--- src/rtl/mips_ctrl_pkg.sv ---
// mips_ctrl_pkg: shared encodings for the multicycle MIPS control FSM
package mips_ctrl_pkg;
    typedef logic [3:0] state_t;
    localparam state_t S_FETCH     = 4'd0;
    localparam state_t S_DECODE    = 4'd1;
    localparam state_t S_R_EXEC    = 4'd2;
    localparam state_t S_R_WB      = 4'd3;
    localparam state_t S_MEM_ADDR  = 4'd4;
    localparam state_t S_MEM_READ  = 4'd5;
    localparam state_t S_MEM_WB    = 4'd6;
    localparam state_t S_MEM_WRITE = 4'd7;
    localparam state_t S_BRANCH    = 4'd8;
    localparam state_t S_JUMP      = 4'd9;
    localparam state_t S_I_EXEC    = 4'd10;
    localparam state_t S_I_WB      = 4'd11;
    localparam state_t S_ILLEGAL   = 4'd12;
    localparam logic [5:0] OP_RTYPE = 6'b000000;
    localparam logic [5:0] OP_LW    = 6'b100011;
    localparam logic [5:0] OP_SW    = 6'b101011;
    localparam logic [5:0] OP_BEQ   = 6'b000100;
    localparam logic [5:0] OP_J     = 6'b000010;
    localparam logic [5:0] OP_ADDI  = 6'b001000;
    localparam logic [5:0] OP_ORI   = 6'b001101;
    localparam logic [5:0] FN_ADD = 6'b100000;
    localparam logic [5:0] FN_SUB = 6'b100010;
    localparam logic [5:0] FN_AND = 6'b100100;
    localparam logic [5:0] FN_OR  = 6'b100101;
    localparam logic [5:0] FN_SLT = 6'b101010;
    localparam logic [3:0] ALU_AND = 4'b0000;
    localparam logic [3:0] ALU_OR  = 4'b0001;
    localparam logic [3:0] ALU_ADD = 4'b0010;
    localparam logic [3:0] ALU_SUB = 4'b0110;
    localparam logic [3:0] ALU_SLT = 4'b0111;
    localparam logic [1:0] SRCB_B      = 2'b00;
    localparam logic [1:0] SRCB_FOUR   = 2'b01;
    localparam logic [1:0] SRCB_IMM    = 2'b10;
    localparam logic [1:0] SRCB_IMM_SH = 2'b11;
    localparam logic [1:0] PCSRC_ALU    = 2'b00;
    localparam logic [1:0] PCSRC_ALUOUT = 2'b01;
    localparam logic [1:0] PCSRC_JUMP   = 2'b10;
    typedef enum logic [1:0] {AC_ADD, AC_SUB, AC_FUNCT, AC_IMM} alu_class_t;
endpackage

--- src/rtl/mips_alu_decoder.sv ---
// mips_alu_decoder: maps the FSM's ALU class plus opcode/funct to an ALU operation
module mips_alu_decoder
    import mips_ctrl_pkg::*;
(
    input  alu_class_t  cls,
    input  logic [5:0]  opcode,
    input  logic [5:0]  funct,
    output logic [3:0]  alu_op,
    output logic        bad_funct
);
    // funct is only meaningful for the R-type class; anything unknown there is flagged
    always_comb begin
        bad_funct = 1'b0;
        alu_op = ALU_ADD;
        case (cls)
            AC_SUB: alu_op = ALU_SUB;
            AC_IMM: alu_op = (opcode == OP_ORI) ? ALU_OR : ALU_ADD;
            AC_FUNCT:
                case (funct)
                    FN_ADD: alu_op = ALU_ADD;
                    FN_SUB: alu_op = ALU_SUB;
                    FN_AND: alu_op = ALU_AND;
                    FN_OR:  alu_op = ALU_OR;
                    FN_SLT: alu_op = ALU_SLT;
                    default: bad_funct = 1'b1;
                endcase
            default: alu_op = ALU_ADD;
        endcase
    end
endmodule

--- src/rtl/mips_multicycle_ctrl.sv ---
// mips_multicycle_ctrl: Moore control FSM for a multicycle MIPS datapath
module mips_multicycle_ctrl
    import mips_ctrl_pkg::*;
#(
    parameter bit MEM_WAIT = 1'b1
) (
    input  logic        clock,
    input  logic        reset,
    input  logic [5:0]  opcode,
    input  logic [5:0]  funct,
    input  logic        zero,
    input  logic        mem_ready,
    output logic        pc_we,
    output logic        ir_we,
    output logic        reg_we,
    output logic        mem_req,
    output logic        mem_we,
    output logic        iord,
    output logic        reg_dst,
    output logic        mem_to_reg,
    output logic        alu_src_a,
    output logic [1:0]  alu_src_b,
    output logic [1:0]  pc_src,
    output logic [3:0]  alu_op,
    output logic        illegal,
    output logic [3:0]  state_o
);
    state_t state, next;
    alu_class_t cls;
    logic bad_funct;
    logic rdy;
    assign rdy = MEM_WAIT ? mem_ready : 1'b1;
    assign state_o = state;

    mips_alu_decoder u_alu_dec (
        .cls       (cls),
        .opcode    (opcode),
        .funct     (funct),
        .alu_op    (alu_op),
        .bad_funct (bad_funct)
    );

    // state register; reset always lands in FETCH, abandoning any instruction in flight
    always_ff @(posedge clock) begin
        state <= reset ? S_FETCH : next;
    end

    // next-state: memory states hold until the access completes
    always_comb begin
        next = S_FETCH;
        case (state)
            S_FETCH:     next = rdy ? S_DECODE : S_FETCH;
            S_DECODE:    next = (opcode == OP_RTYPE) ? S_R_EXEC :
                                (opcode == OP_LW || opcode == OP_SW) ? S_MEM_ADDR :
                                (opcode == OP_BEQ) ? S_BRANCH :
                                (opcode == OP_J) ? S_JUMP :
                                (opcode == OP_ADDI || opcode == OP_ORI) ? S_I_EXEC : S_ILLEGAL;
            S_R_EXEC:    next = bad_funct ? S_ILLEGAL : S_R_WB;
            S_MEM_ADDR:  next = (opcode == OP_LW) ? S_MEM_READ : S_MEM_WRITE;
            S_MEM_READ:  next = rdy ? S_MEM_WB : S_MEM_READ;
            S_MEM_WRITE: next = rdy ? S_FETCH : S_MEM_WRITE;
            S_I_EXEC:    next = S_I_WB;
            default:     next = S_FETCH;
        endcase
    end

    // outputs from the current state; enables and requests are suppressed while reset is high
    always_comb begin
        pc_we      = !reset && ((state == S_FETCH && rdy) || (state == S_BRANCH && zero) || state == S_JUMP);
        ir_we      = !reset && state == S_FETCH && rdy;
        reg_we     = !reset && (state inside {S_R_WB, S_MEM_WB, S_I_WB});
        mem_req    = !reset && (state inside {S_FETCH, S_MEM_READ, S_MEM_WRITE});
        mem_we     = !reset && state == S_MEM_WRITE;
        illegal    = !reset && state == S_ILLEGAL;
        iord       = state inside {S_MEM_READ, S_MEM_WRITE};
        reg_dst    = state == S_R_WB;
        mem_to_reg = state == S_MEM_WB;
        alu_src_a  = state inside {S_R_EXEC, S_MEM_ADDR, S_BRANCH, S_I_EXEC};
        alu_src_b  = (state == S_FETCH) ? SRCB_FOUR :
                     (state == S_DECODE) ? SRCB_IMM_SH :
                     (state == S_MEM_ADDR || state == S_I_EXEC) ? SRCB_IMM : SRCB_B;
        pc_src     = (state == S_BRANCH) ? PCSRC_ALUOUT : (state == S_JUMP) ? PCSRC_JUMP : PCSRC_ALU;
        cls        = (state == S_R_EXEC) ? AC_FUNCT :
                     (state == S_BRANCH) ? AC_SUB :
                     (state == S_I_EXEC) ? AC_IMM : AC_ADD;
    end
endmodule

--- config.mk ---
export PLATFORM = ihp-sg13g2
export DESIGN_NAME = mips_multicycle_ctrl
export DESIGN_NICKNAME = d
export VERILOG_FILES = /design/src/rtl/mips_ctrl_pkg.sv /design/src/rtl/mips_alu_decoder.sv /design/src/rtl/mips_multicycle_ctrl.sv
export SDC_FILE = /design/constraint.sdc
export NUM_CORES = 1
export LEC_CHECK = 0
export BUFFER_PORTS_ARGS = -buffer_cell sg13g2_buf_2
export CAP_MARGIN = 20
export CORE_AREA = 20 20 83 86
export CTS_CLUSTER_SIZE = 6
export DETAILED_ROUTE_END_ITERATION = 10
export DIE_AREA = 0 0 103 106
export SYNTH_ARGS = -nofsm -noshare
export SYNTH_HDL_FRONTEND = slang
export SYNTH_HIERARCHICAL = 1
export SYNTH_SLANG_ARGS = --single-unit
--- constraint.sdc ---
create_clock -name clock -period 1.55 [get_ports clock]
set_input_delay 0.31 -clock clock [delete_from_list [all_inputs] [get_ports clock]]
set_output_delay 0.31 -clock clock [all_outputs]
set_load 0.01 [all_outputs]
Word level (Yosys, flattened, before mapping)

Cells that the tools add are included.

Word-level logic and storage cells: 73
Input port bits: 16
Output and inout port bits: 22
Register bits after elaboration: 4

Reduce and logical (&&, ||, !) cells: 22
Multiplexer cells: 24
Equal/unequal tests: 26

Operators by type and width:

| kind                                                | number |
|---|---|
| equality test 6 bit, second input constant          | 7 |
| one-hot mux 4 bit (7 select lines)                  | 1 |
| two-way mux 2 bit                                   | 11 |
| equality test 4 bit, second input constant          | 5 |
| equality test 4 x 3 -> 1 bit, second input constant | 4 |
| equality test 6 x 4 -> 1 bit, second input constant | 2 |
| two-way mux 3 bit                                   | 4 |
| two-way mux 4 bit                                   | 3 |
| one-hot mux 3 bit (4 select lines)                  | 1 |
| one-hot mux 4 bit (3 select lines)                  | 1 |
| logical AND 1 bit                                   | 9 |
| equality test 4 x 2 -> 1 bit, second input constant | 2 |
| equality test 6 x 2 -> 1 bit, second input constant | 1 |
| equality test 6 x 3 -> 1 bit, second input constant | 1 |
| logical NOT 6 bit                                   | 1 |
| nonzero test 3 bit                                  | 2 |
| logical OR 1 bit                                    | 5 |
| OR reduction 5 bit                                  | 1 |
| equality test 2 bit, second input constant          | 2 |
| equality test 4 x 1 -> 1 bit, second input constant | 1 |
| logical NOT 4 bit                                   | 1 |
| nonzero test 4 bit                                  | 1 |
| two-way mux 1 bit                                   | 3 |
| equality test 2 x 1 -> 1 bit, second input constant | 1 |
| other kinds (2)                                     | 2 |

Longest topological paths before layout

Gate-level depths: netlist (run 1).

Depth in word-level cells: 8
Mapped depth: 9
Mapped depth without buffers: 8

Cells and area by module

Netlist (run 1), hierarchy kept.

Modules (own cells, without submodules):

| module               | instances | sequential area each (µm²) | area each (µm²) | cells an instance |
|---|---|---|---|---|
| mips_multicycle_ctrl | 1         | 196.0                      | 1121.2          | 92 |
| mips_alu_decoder     | 1         | 0.0                        | 259.4           | 26 |

Worst setup path after synthesis (run 1)

No wires, ideal clock.

Path type: reg-to-output
Start: register state[0] (netlist: state_o[0])
End: output alu_op[1]
Arrival time: 849 ps
Cell stages (with the launch flop): 7
Path slack: 391 ps
Buffers on the path: 1
Data required time: 1240 ps
Cell sequence: dfrbpq_1 buf_16 nand2b_2 nor2_2 nand2b_2 or4_1 and2_1

Longest elaborated chain between the ends: 6
Elaborated cells between the ends (all ways): 10
Classes of those cells: 6 x eq/ne; 4 x mux

Ends and longest elaborated chain:

| item                                                                | line                       | source |
|---|---|---|
| from (decl)                                                         | mips_multicycle_ctrl.sv:28 | `state_t state, next;` |
| from (signal assigned)                                              | mips_multicycle_ctrl.sv:45 | `state <= reset ? S_FETCH : next;` |
| equality test 4 bit                                                 | mips_multicycle_ctrl.sv:85 | `(state == S_I_EXEC) ? AC_IMM : AC_ADD;` |
| two-way mux 2 bit                                                   | mips_multicycle_ctrl.sv:85 |  |
| two-way mux 2 bit                                                   | mips_multicycle_ctrl.sv:84 | `(state == S_BRANCH) ? AC_SUB :` |
| two-way mux 2 bit *                                                 | mips_multicycle_ctrl.sv:83 | `cls = (state == S_R_EXEC) ? AC_FUNCT :` |
| named net cls[1]                                                    | mips_multicycle_ctrl.sv:29 | `alu_class_t cls;` |
| equality test 2 bit or equality test 2 x 1 -> 1 bit (tied branches) | mips_alu_decoder.sv:15     | `case (cls)` |
| one-hot mux 4 bit (3 select lines) *                                | mips_alu_decoder.sv:15     |  |
| to (decl)                                                           | mips_multicycle_ctrl.sv:24 | `output logic [3:0] alu_op,` |

The timed path passes the listed nets; every way through them passes the cells marked *.

Final worst setup path (run 1)

Start: register state[2] (netlist: state_o[2])
End: output reg_we

Longest elaborated chain between the ends: 3
Elaborated cells between the ends (all ways): 5
Classes of those cells: 3 x eq/ne; 2 x reduce/logical

Ends and longest elaborated chain:

| item                                                       | line                       | source |
|---|---|---|
| equality test 4 x 2 -> 1 bit, or another cell as far along | mips_multicycle_ctrl.sv:71 | `reg_we = !reset && (state inside {S_R_WB, S_MEM_WB, S_I_WB});` |
| nonzero test 3 bit *                                       | mips_multicycle_ctrl.sv:71 |  |
| logical AND 1 bit *                                        | mips_multicycle_ctrl.sv:71 |  |
| to (decl)                                                  | mips_multicycle_ctrl.sv:15 | `output logic reg_we,` |

Mark *: on every way between the ends. The rest lies on a longest branch, timed or not.

==> metrics, run 1 <==
status finished clean; final hold vios 0; Crit Path Class reg -> out; Die Area 10900 um2; post-synthesis sequential area ratio 0.142; DR iter-0 viols 35; dpl hpwl 3040 um; post-synthesis mux area share 0.0263; XOR/XNOR Fraction of Synth Area 0.0105; antenna violations before repair 0; Synth-to-Final Area Change 21.2%; max-fanout violation count 0; Max-slew headroom 0.907; Crit path required time around 1200 ps; CTS root buf buf_2; first-pass GRT wire length a little under 6000 um; clk slew on worst S/H paths ~30 ps; vias per cell between 5 and 6; Worst Tran Pin Value between 200 and 250 ps; post-layout power roughly 0.92 mW; port bufs 36; Clk pwr share 0.071; max-cap viol count 0; Overall Global Routing Usage 0.0474; maximum operating frequency around 700 MHz; crit path DAT ~1100 ps; # Taps 0; CTS Hold Bufs 0; Critical Path End Type output port; Starting Density 0.366; WL per Instance around 22 um; Residual DRC 0; TritonCTS buffer count 3; total gr overflow 0; die height approximately 110 um; placer congestion estimate around 0.53; Final min period 1400 ps; simple-gate share of the synthesized area 0.522; Core Util, Final 0.443; largest area contributor in the netlist dfrbpq_1; Slew Limit Fails 0; Routed WL 3590 um; post-CTS setup buffers 0; Critical R2R Launch state_o[0]; CTS tree built; final setup fails 0; Die X-Extent 103 um; synth unique cells 32; Worst Hold Launch state_o[3]; syn_area_per_cell between 10 and 15 um2; Peak VDD IR around 8.4 mV; unrepaired setup endpoints after global routing no; largest net degree at the start of global routing 9; nets 180; Post-CTS Resized 0; Critical Path Start Type register; final worst slack between 150 and 200 ps; P_sw just over 0.4 mW; leakage 135 nW; FF-to-FF path depth 8; Net Sw Frac 0.446; Compound-Gate Fraction of Synth Area 0.155; ANT nets after route 0; largest family of logic cells by synthesized area simple AND/OR/NAND/NOR gates; pre-CTS setup slack roughly 320 ps; Yosys Warn Count 4; Sequential Power Share 0.248; num rows 16; Vias 963; top-area cell type share of the netlist area 0.142; Hold Path Depth 2; R2R setup slack around 360 ps; Mapped Cells ~120; num ports 38; DR pass1 iterations 4; Yosys reg bits 4; ANT cells 0; Comb pwr share 0.681; Worst R2R End state_o[1]; Hold Path End state_o[2]; internal power 0.512 mW; CTS Buffer Depth 2; Hold WS ~430 ps; htree depth 1; share of cells above drive strength 1 0.302; Setup TNS 0 ps; Clock Sinks 4; Worst-Skew Late Latency about 140 ps; Core Area 3770 um2; synth top area cells dfrbpq_1 14%, nor3_1 9.2%, nor2b_1 7.2%; predominant post-synthesis flop cell dfrbpq_1; period utilisation layout 0.903; Setup Skew around 5 ps; max FFs per register 4; number of global-route vias before repair between 900 and 1000; power per cell area about 550 nW/um2; largest fanout on the critical path 8; type of the worst min-delay path reg -> reg; synthesized area 1380 um2
==> kinds of logic after synthesis <==
family / Yosys count
and+or+nand+nor: 74
AOI/OAI and AO/OA: 22
buffers and inverters: 13
DFF: 4
muxes: 2
other: 2
xor gates and xnor gates: 1
==> per-layer routing <==
layer	vias up	global-route usage	routed length, um
Metal5	-	0	0
Metal4	0	0	49
Metal3	14	0.0770	1830
Metal2	452	0.119	1710
Metal1	497	-	-
==> stage by stage <==
step / cells / cell area, um2
6_report: 162 / 1670
5_1_grt: 162 / 1670
4_1_cts: 162 / 1670
3_5_place_dp: 159 / 1650
3_3_place_gp: 159 / 1650
2_1_floorplan: 121 / 1400
==> critical path: stages (launching register included) <==
cell	delay (ps)
dfrbpq_1	220
buf_2	140
buf_1	140
nand2b_2	100
mux2_1	140
nor3_1	90
buf_2	110
==> cell type report <==
class                   count  area [um2]
multi-input cells          99         985
fillers                   260        2100
tie cells                   5        36.3
inverters                   6        34.5
clock buffers               3        27.2
flip-flops and latches      4         196
repair buffers             45         394
==> cell usage in the layout (no fill, tap or decap), types with 3 or more instances in the layout <==
cell type,n
a22oi_1,3
nor3_1,14
nor2_1,11
dfrbpq_1,4
nor2b_1,11
nor4_1,4
and2_1,4
nand3_1,4
or2_1,3
buf_2,40
buf_1,8
tiehi,4
a21oi_1,8
nand2b_2,5
nand2b_1,5
inv_1,5
o21ai_1,9
==> cells in the mapped netlist (3+ instances only) <==
cell / n
nand2b_1: 5
nand2b_2: 5
nor2b_1: 11
a21oi_1: 8
dfrbpq_1: 4
inv_1: 5
nor3_1: 14
nor4_1: 4
nor2_1: 11
o21ai_1: 9
nand3_1: 4
buf_4: 3
a22oi_1: 3
and2_1: 4
or2_1: 3
==> power by group through the flow <==
stage               Combinational [mW]  Clock (mW)  Sequential [mW]
finish                           0.629      0.0660            0.229
global placement                 0.622           0            0.231
floorplan                        0.486           0            0.233
global route                     0.703      0.0739            0.233
detailed placement               0.632           0            0.230
CTS                              0.635      0.0684            0.229
==> how the worst max path moves through the flow <==
stage | startpoint | endpoint | slack [ps] | cells after the start
2_1_floorplan | state_o[0] | alu_op[1] | 390 | 6
3_3_place_gp | state_o[2] | reg_we | 320 | 6
3_5_place_dp | state_o[2] | reg_we | 320 | 6
4_1_cts | state_o[2] | reg_we | 150 | 6
5_1_grt | state_o[2] | reg_we | 50 | 6
6_report | state_o[2] | reg_we | 150 | 6
Power figures use the tool's default switching activity.
==> run 2: changes to the inputs <==
==> constraint.sdc (replaced) <==
create_clock -name clock -period 1.55 [get_ports clock]
set_input_delay 0.155 -clock clock [delete_from_list [all_inputs] [get_ports clock]]
set_output_delay 0.155 -clock clock [all_outputs]
set_load 0.01 [all_outputs]
==> run 2 against run 1 <==
Against the previous run: flip-flop and latch count did not move; clock power rose by 3.6%; core utilization barely moved; largest cell class unchanged; sequential share of layout area barely moved; critical path type unchanged; maximum frequency rose by 2.9%; sequential power rose by 2%; register-to-register slack got worse by 30 ps; clock skew rose by 4.6 ps; die area did not move; power rose by 1.7%.
==> metrics, run 2 (same netlist as run 1, synthesis figures left out) <==
ANT nets after route 0; Critical Path Start Type register; CP max stage cell dfrbpq_1; Worst Tran Pin Value between 200 and 250 ps; DR iter-0 viols ~110; max FFs per register 4; worst-path cell chain buf_1, buf_1, nand2b_2, nor3_1, inv_1, o21ai_1, buf_2; largest fanout on the critical path 8; WL per Instance 23.4 um; Vias a little over 1000; CTS Hold Bufs 0; max-cap viol count 0; Die X-Extent ~100 um; htree depth 1; TritonCTS buffer count 3; Post-CTS Resized 0; port bufs 36; Residual DRC 0; Critical Path End Type output port; vias per cell between 6 and 7; Largest stage delay, worst path approximately 240 ps; CTS Buffer Depth 2; status finished clean; DR pass1 iterations 4; Hold WS 296 ps; final hold vios 0; crit path DAT 1200 ps; Core Area 3770 um2; largest net degree at the start of global routing 9; Max-slew headroom 0.919; Overall Global Routing Usage 0.0496; Starting Density 0.366; clk slew on worst S/H paths roughly 40 ps; num ports 38; Synth-to-Final Area Change 21.0%; commonest non-fill, non-tap cell in the layout buf_2; post-CTS setup buffers 0; routed wl Metal4 roughly 130 um; maximum operating frequency approximately 740 MHz; Setup TNS 0 ps; routed length on Metal3 between 1500 and 2000 um; nets 180; DP Area around 1600 um2; antenna violations before repair 0; FF-to-FF path depth 8; Setup Skew between 9 and 10 ps; Crit path top cell by count buf_1; share of cells above drive strength 1 0.296; leakage approximately 130 nW; Peak VDD IR roughly 2.5 mV; Worst-Skew Late Latency roughly 140 ps; first-pass GRT wire length slightly above 6000 um; total gr overflow 0; Routed WL ~3800 um; period utilisation layout 0.877; CTS root buf buf_2; Die Area 10900 um2; number of global-route vias before repair around 970; design area around 1700 um2; placer congestion estimate about 0.54; Clock Sinks 4; Slew Limit Fails 0; WL Metal2 between 1500 and 2000 um; Crit path required time roughly 1400 ps; dpl hpwl roughly 3200 um; Crit Path Class reg -> out; Hold Path Depth 3; power per cell area 563 nW/um2; unrepaired setup endpoints after global routing no; max-fanout violation count 0; # Taps 0; Final min period between 1000 and 1500 ps; most frequent cells in the layout 39 x buf_2, 14 x nor3_1, 11 x nor2_1, 11 x nor2b_1; ANT cells 0; final setup fails 0; CTS tree built; num rows 16; type of the worst min-delay path in -> reg; die height approximately 110 um
==> run 2: cell count changes in the layout (fill, tap and decap cells not counted) <==
cell | previous run | this run
buf_2 | 40 | 39
buf_1 | 8 | 9
==> run 2: final timing paths <==
check | end | startpoint | slack (ps)
min reg2reg | state_o[3] | state_o[1] | 470
max reg2reg | state_o[1] | state_o[0] | 330
max | alu_src_b[1] | state_o[0] | 190
min | state_o[1] | opcode[3] | 300
==> run 2: layer usage <==
| metal | GRT usage | part of all wire | vias up |
|---|---|---|---|
| Metal2 | 0.131 | 0.47 | 482 |
| Metal1 | - | - | 497 |
| Metal3 | 0.0754 | 0.49 | 36 |
| Metal5 | 0 | 0 | - |
| Metal4 | 0 | 0.033 | 0 |
==> run 2: stage by stage <==
stage	total power, mW	cells	worst slack (ps)	util
after floorplan	0.719	121	407	-
after global placement	0.853	159	376	0.436
after detailed placement	0.869	159	352	0.436
after CTS	0.938	162	189	0.443
after global routing	1.01	162	74.4	0.443
final	0.941	162	190	0.443
==> run 2: layout make-up <==
| type | instances | area [um2] |
|---|---|---|
| inverter | 6 | 34.5 |
| fill | 266 | 2100 |
| tie | 5 | 36.3 |
| clock buffer | 3 | 27.2 |
| timing repair buffer | 45 | 392 |
| sequential | 4 | 196 |
| multi-input combinational | 99 | 985 |
==> run 2: worst max-delay path: cells and delay by family (launching register included) <==
| kind | cells | cell delay, ps |
|---|---|---|
| AO/OA/AOI/OAI | 1 | 40 |
| buffers and inverters | 4 | 530 |
| flip-flops | 1 | 240 |
| AND/OR/NAND/NOR | 2 | 260 |
==> run 2: power breakdown <==
group,switching (mW),internal (mW)
Combinational,0.361,0.278
Sequential,0.0400,0.193
Clock,0.0304,0.0379
==> run 3: changes to the inputs <==
--- a/config.mk
+++ b/config.mk
@@ -7,10 +7,14 @@
 export LEC_CHECK = 0
 export BUFFER_PORTS_ARGS = -buffer_cell sg13g2_buf_2
 export CAP_MARGIN = 20
-export CORE_AREA = 20 20 83 86
+export CELL_PAD_IN_SITES_DETAIL_PLACEMENT = 0
+export CELL_PAD_IN_SITES_GLOBAL_PLACEMENT = 2
+export CORE_ASPECT_RATIO = 1.2
+export CORE_MARGIN = 20
+export CORE_UTILIZATION = 27
 export CTS_CLUSTER_SIZE = 6
 export DETAILED_ROUTE_END_ITERATION = 10
-export DIE_AREA = 0 0 103 106
+export PLACE_DENSITY_LB_ADDON = 0.1
 export SYNTH_ARGS = -nofsm -noshare
 export SYNTH_HDL_FRONTEND = slang
 export SYNTH_HIERARCHICAL = 1
==> run 3 against run 2 <==
Against the previous run: global-route usage shrank 0.91 points; clock power increased by 44%; maximum frequency up 1.9%; critical path depth is 1 lower; first-iteration DRC count shrank 72%; non-clock buffer count shrank 1.
==> metrics, run 3 (same netlist as run 1, synthesis figures left out) <==
CTS Buffer Depth 2; Die Area 12500 um2; maximum operating frequency 749 MHz; Clk pwr share 0.103; final setup fails 0; Die X-Extent 105 um; power per cell area approximately 570 nW/um2; FF-to-FF path depth 8; worst-path cell chain buf_1, buf_1, or2_1, a22oi_1, nor4_1, buf_2; ANT nets after route 0; port bufs 36; die height 118 um; Metal2 Resource Use GR 0.0975; R2R setup slack around 350 ps; dpl hpwl 3090 um; Residual DRC 0; unrepaired setup endpoints after global routing no; Worst Tran Pin Value 231 ps; max FFs per register 4; vias per cell 5.63; Worst-Skew Late Latency 150 ps; leakage between 200 and 250 nW; Clock Sinks 4; most frequent cells in the layout 36 x buf_2, 14 x nor3_1, 11 x nor2_1, 11 x nor2b_1, 9 x o21ai_1; CTS root buf buf_4; Crit path top cell by count buf_1; Sequential Power Share 0.248; CTS tree built; CP max stage cell dfrbpq_1; number of global-route vias before repair between 900 and 1000; TritonCTS buffer count 3; max-cap viol count 0; gr busiest metal Metal2; Max-slew headroom 0.908; GR Util Metal4 0; period utilisation layout 0.861; htree depth 1; total gr overflow 0; DR iter-0 viols 30; Synth-to-Final Area Change 21.7%; Largest stage delay, worst path between 200 and 250 ps; Worst Hold Launch opcode[3]; Net Sw Frac 0.433; DR pass1 iterations 4; Comb pwr share 0.649; Core Area ~5000 um2; num ports 38; Crit path required time 1390 ps; Worst R2R End state_o[0]; Post-CTS Resized 0; Slew Limit Fails 0; status finished clean; Critical Path End Type output port; Setup TNS 0 ps; WL per Instance 22.5 um; Setup Skew 1.82 ps; Critical Path Start Type register; Peak VDD IR around 1.7 mV; first-pass GRT wire length 5640 um; Crit Path Class reg -> out; Routed WL 3630 um; Metal3 GRT Util 0.0681; max-fanout violation count 0; # Taps 0; Core Util, Final 0.343; Vias between 900 and 1000; ANT cells 0; P_sw roughly 0.41 mW; Post-Layout Cell Count approximately 160; Filler cells approximately 360; share of cells above drive strength 1 0.298; placer congestion estimate roughly 0.51; internal power between 0.5 and 0.6 mW; type of the worst min-delay path in -> reg; post-CTS setup buffers 0; CTS Hold Bufs 0; num rows 20; Worst Setup EP pc_we; Final min period 1340 ps; Placed Cells approximately 160; nets 179; final hold vios 0; clk slew on worst S/H paths approximately 30 ps; largest net degree at the start of global routing 9; commonest non-fill, non-tap cell in the layout buf_2; Starting Density 0.282; Critical R2R Launch state_o[0]; largest fanout on the critical path 8; antenna violations before repair 0; crit path DAT 1180 ps; Overall Global Routing Usage 0.0405; worst setup path startpoint state_o[0]
-- run 3: worst max-delay path, delay by kind of cell, from the launching register on --
family	cells	cell delay (ps)
buffers and inverters	3	500
and+or+nand+nor	2	240
DFF	1	230
AOI/OAI and AO/OA	1	70
-- run 3: power groups by stage --
stage	logic (mW)	registers [mW]	clock network [mW]
final	0.617	0.236	0.0982
after global routing	0.692	0.241	0.106
after CTS	0.628	0.236	0.101
after detailed placement	0.626	0.237	0
after global placement	0.628	0.236	0
after floorplan	0.486	0.233	0
-- run 3: stage by stage --
| step | setup slack, ps | area (um2) | power (mW) | hold slack, ps |
|---|---|---|---|---|
| floorplan | 407 | 1400 | 0.719 | 311 |
| global placement | 352 | 1640 | 0.864 | 453 |
| detailed placement | 345 | 1640 | 0.863 | 434 |
| CTS | 188 | 1680 | 0.965 | 274 |
| global route | 101 | 1680 | 1.04 | 281 |
| finish | 215 | 1680 | 0.951 | 273 |
-- run 3: final cells by class --
| cell class | instances | area (um2) | area share |
|---|---|---|---|
| inverters | 6 | 34.5 | 0.0205 |
| clock buffers | 3 | 43.5 | 0.0259 |
| tie cells | 5 | 36.3 | 0.0216 |
| repair buffers | 44 | 385 | 0.229 |
| multi-input cells | 99 | 985 | 0.586 |
| flip-flops and latches | 4 | 196 | 0.117 |
-- run 3: how the worst min path moves through the flow --
| stage | to | cells past startpoint |
|---|---|---|
| global route | state_o[1] | 3 |
| global placement | state_o[1] | 3 |
| detailed placement | state_o[1] | 3 |
| finish | state_o[1] | 3 |
| CTS | state_o[1] | 3 |
| floorplan | state_o[0] | 3 |
-- run 3: per-layer routing --
layer | up-vias | wire length [um]
Metal1 | 495 | -
Metal2 | 408 | 1900
Metal3 | 4 | 1720
Metal4 | 0 | 6
Metal5 | - | 0
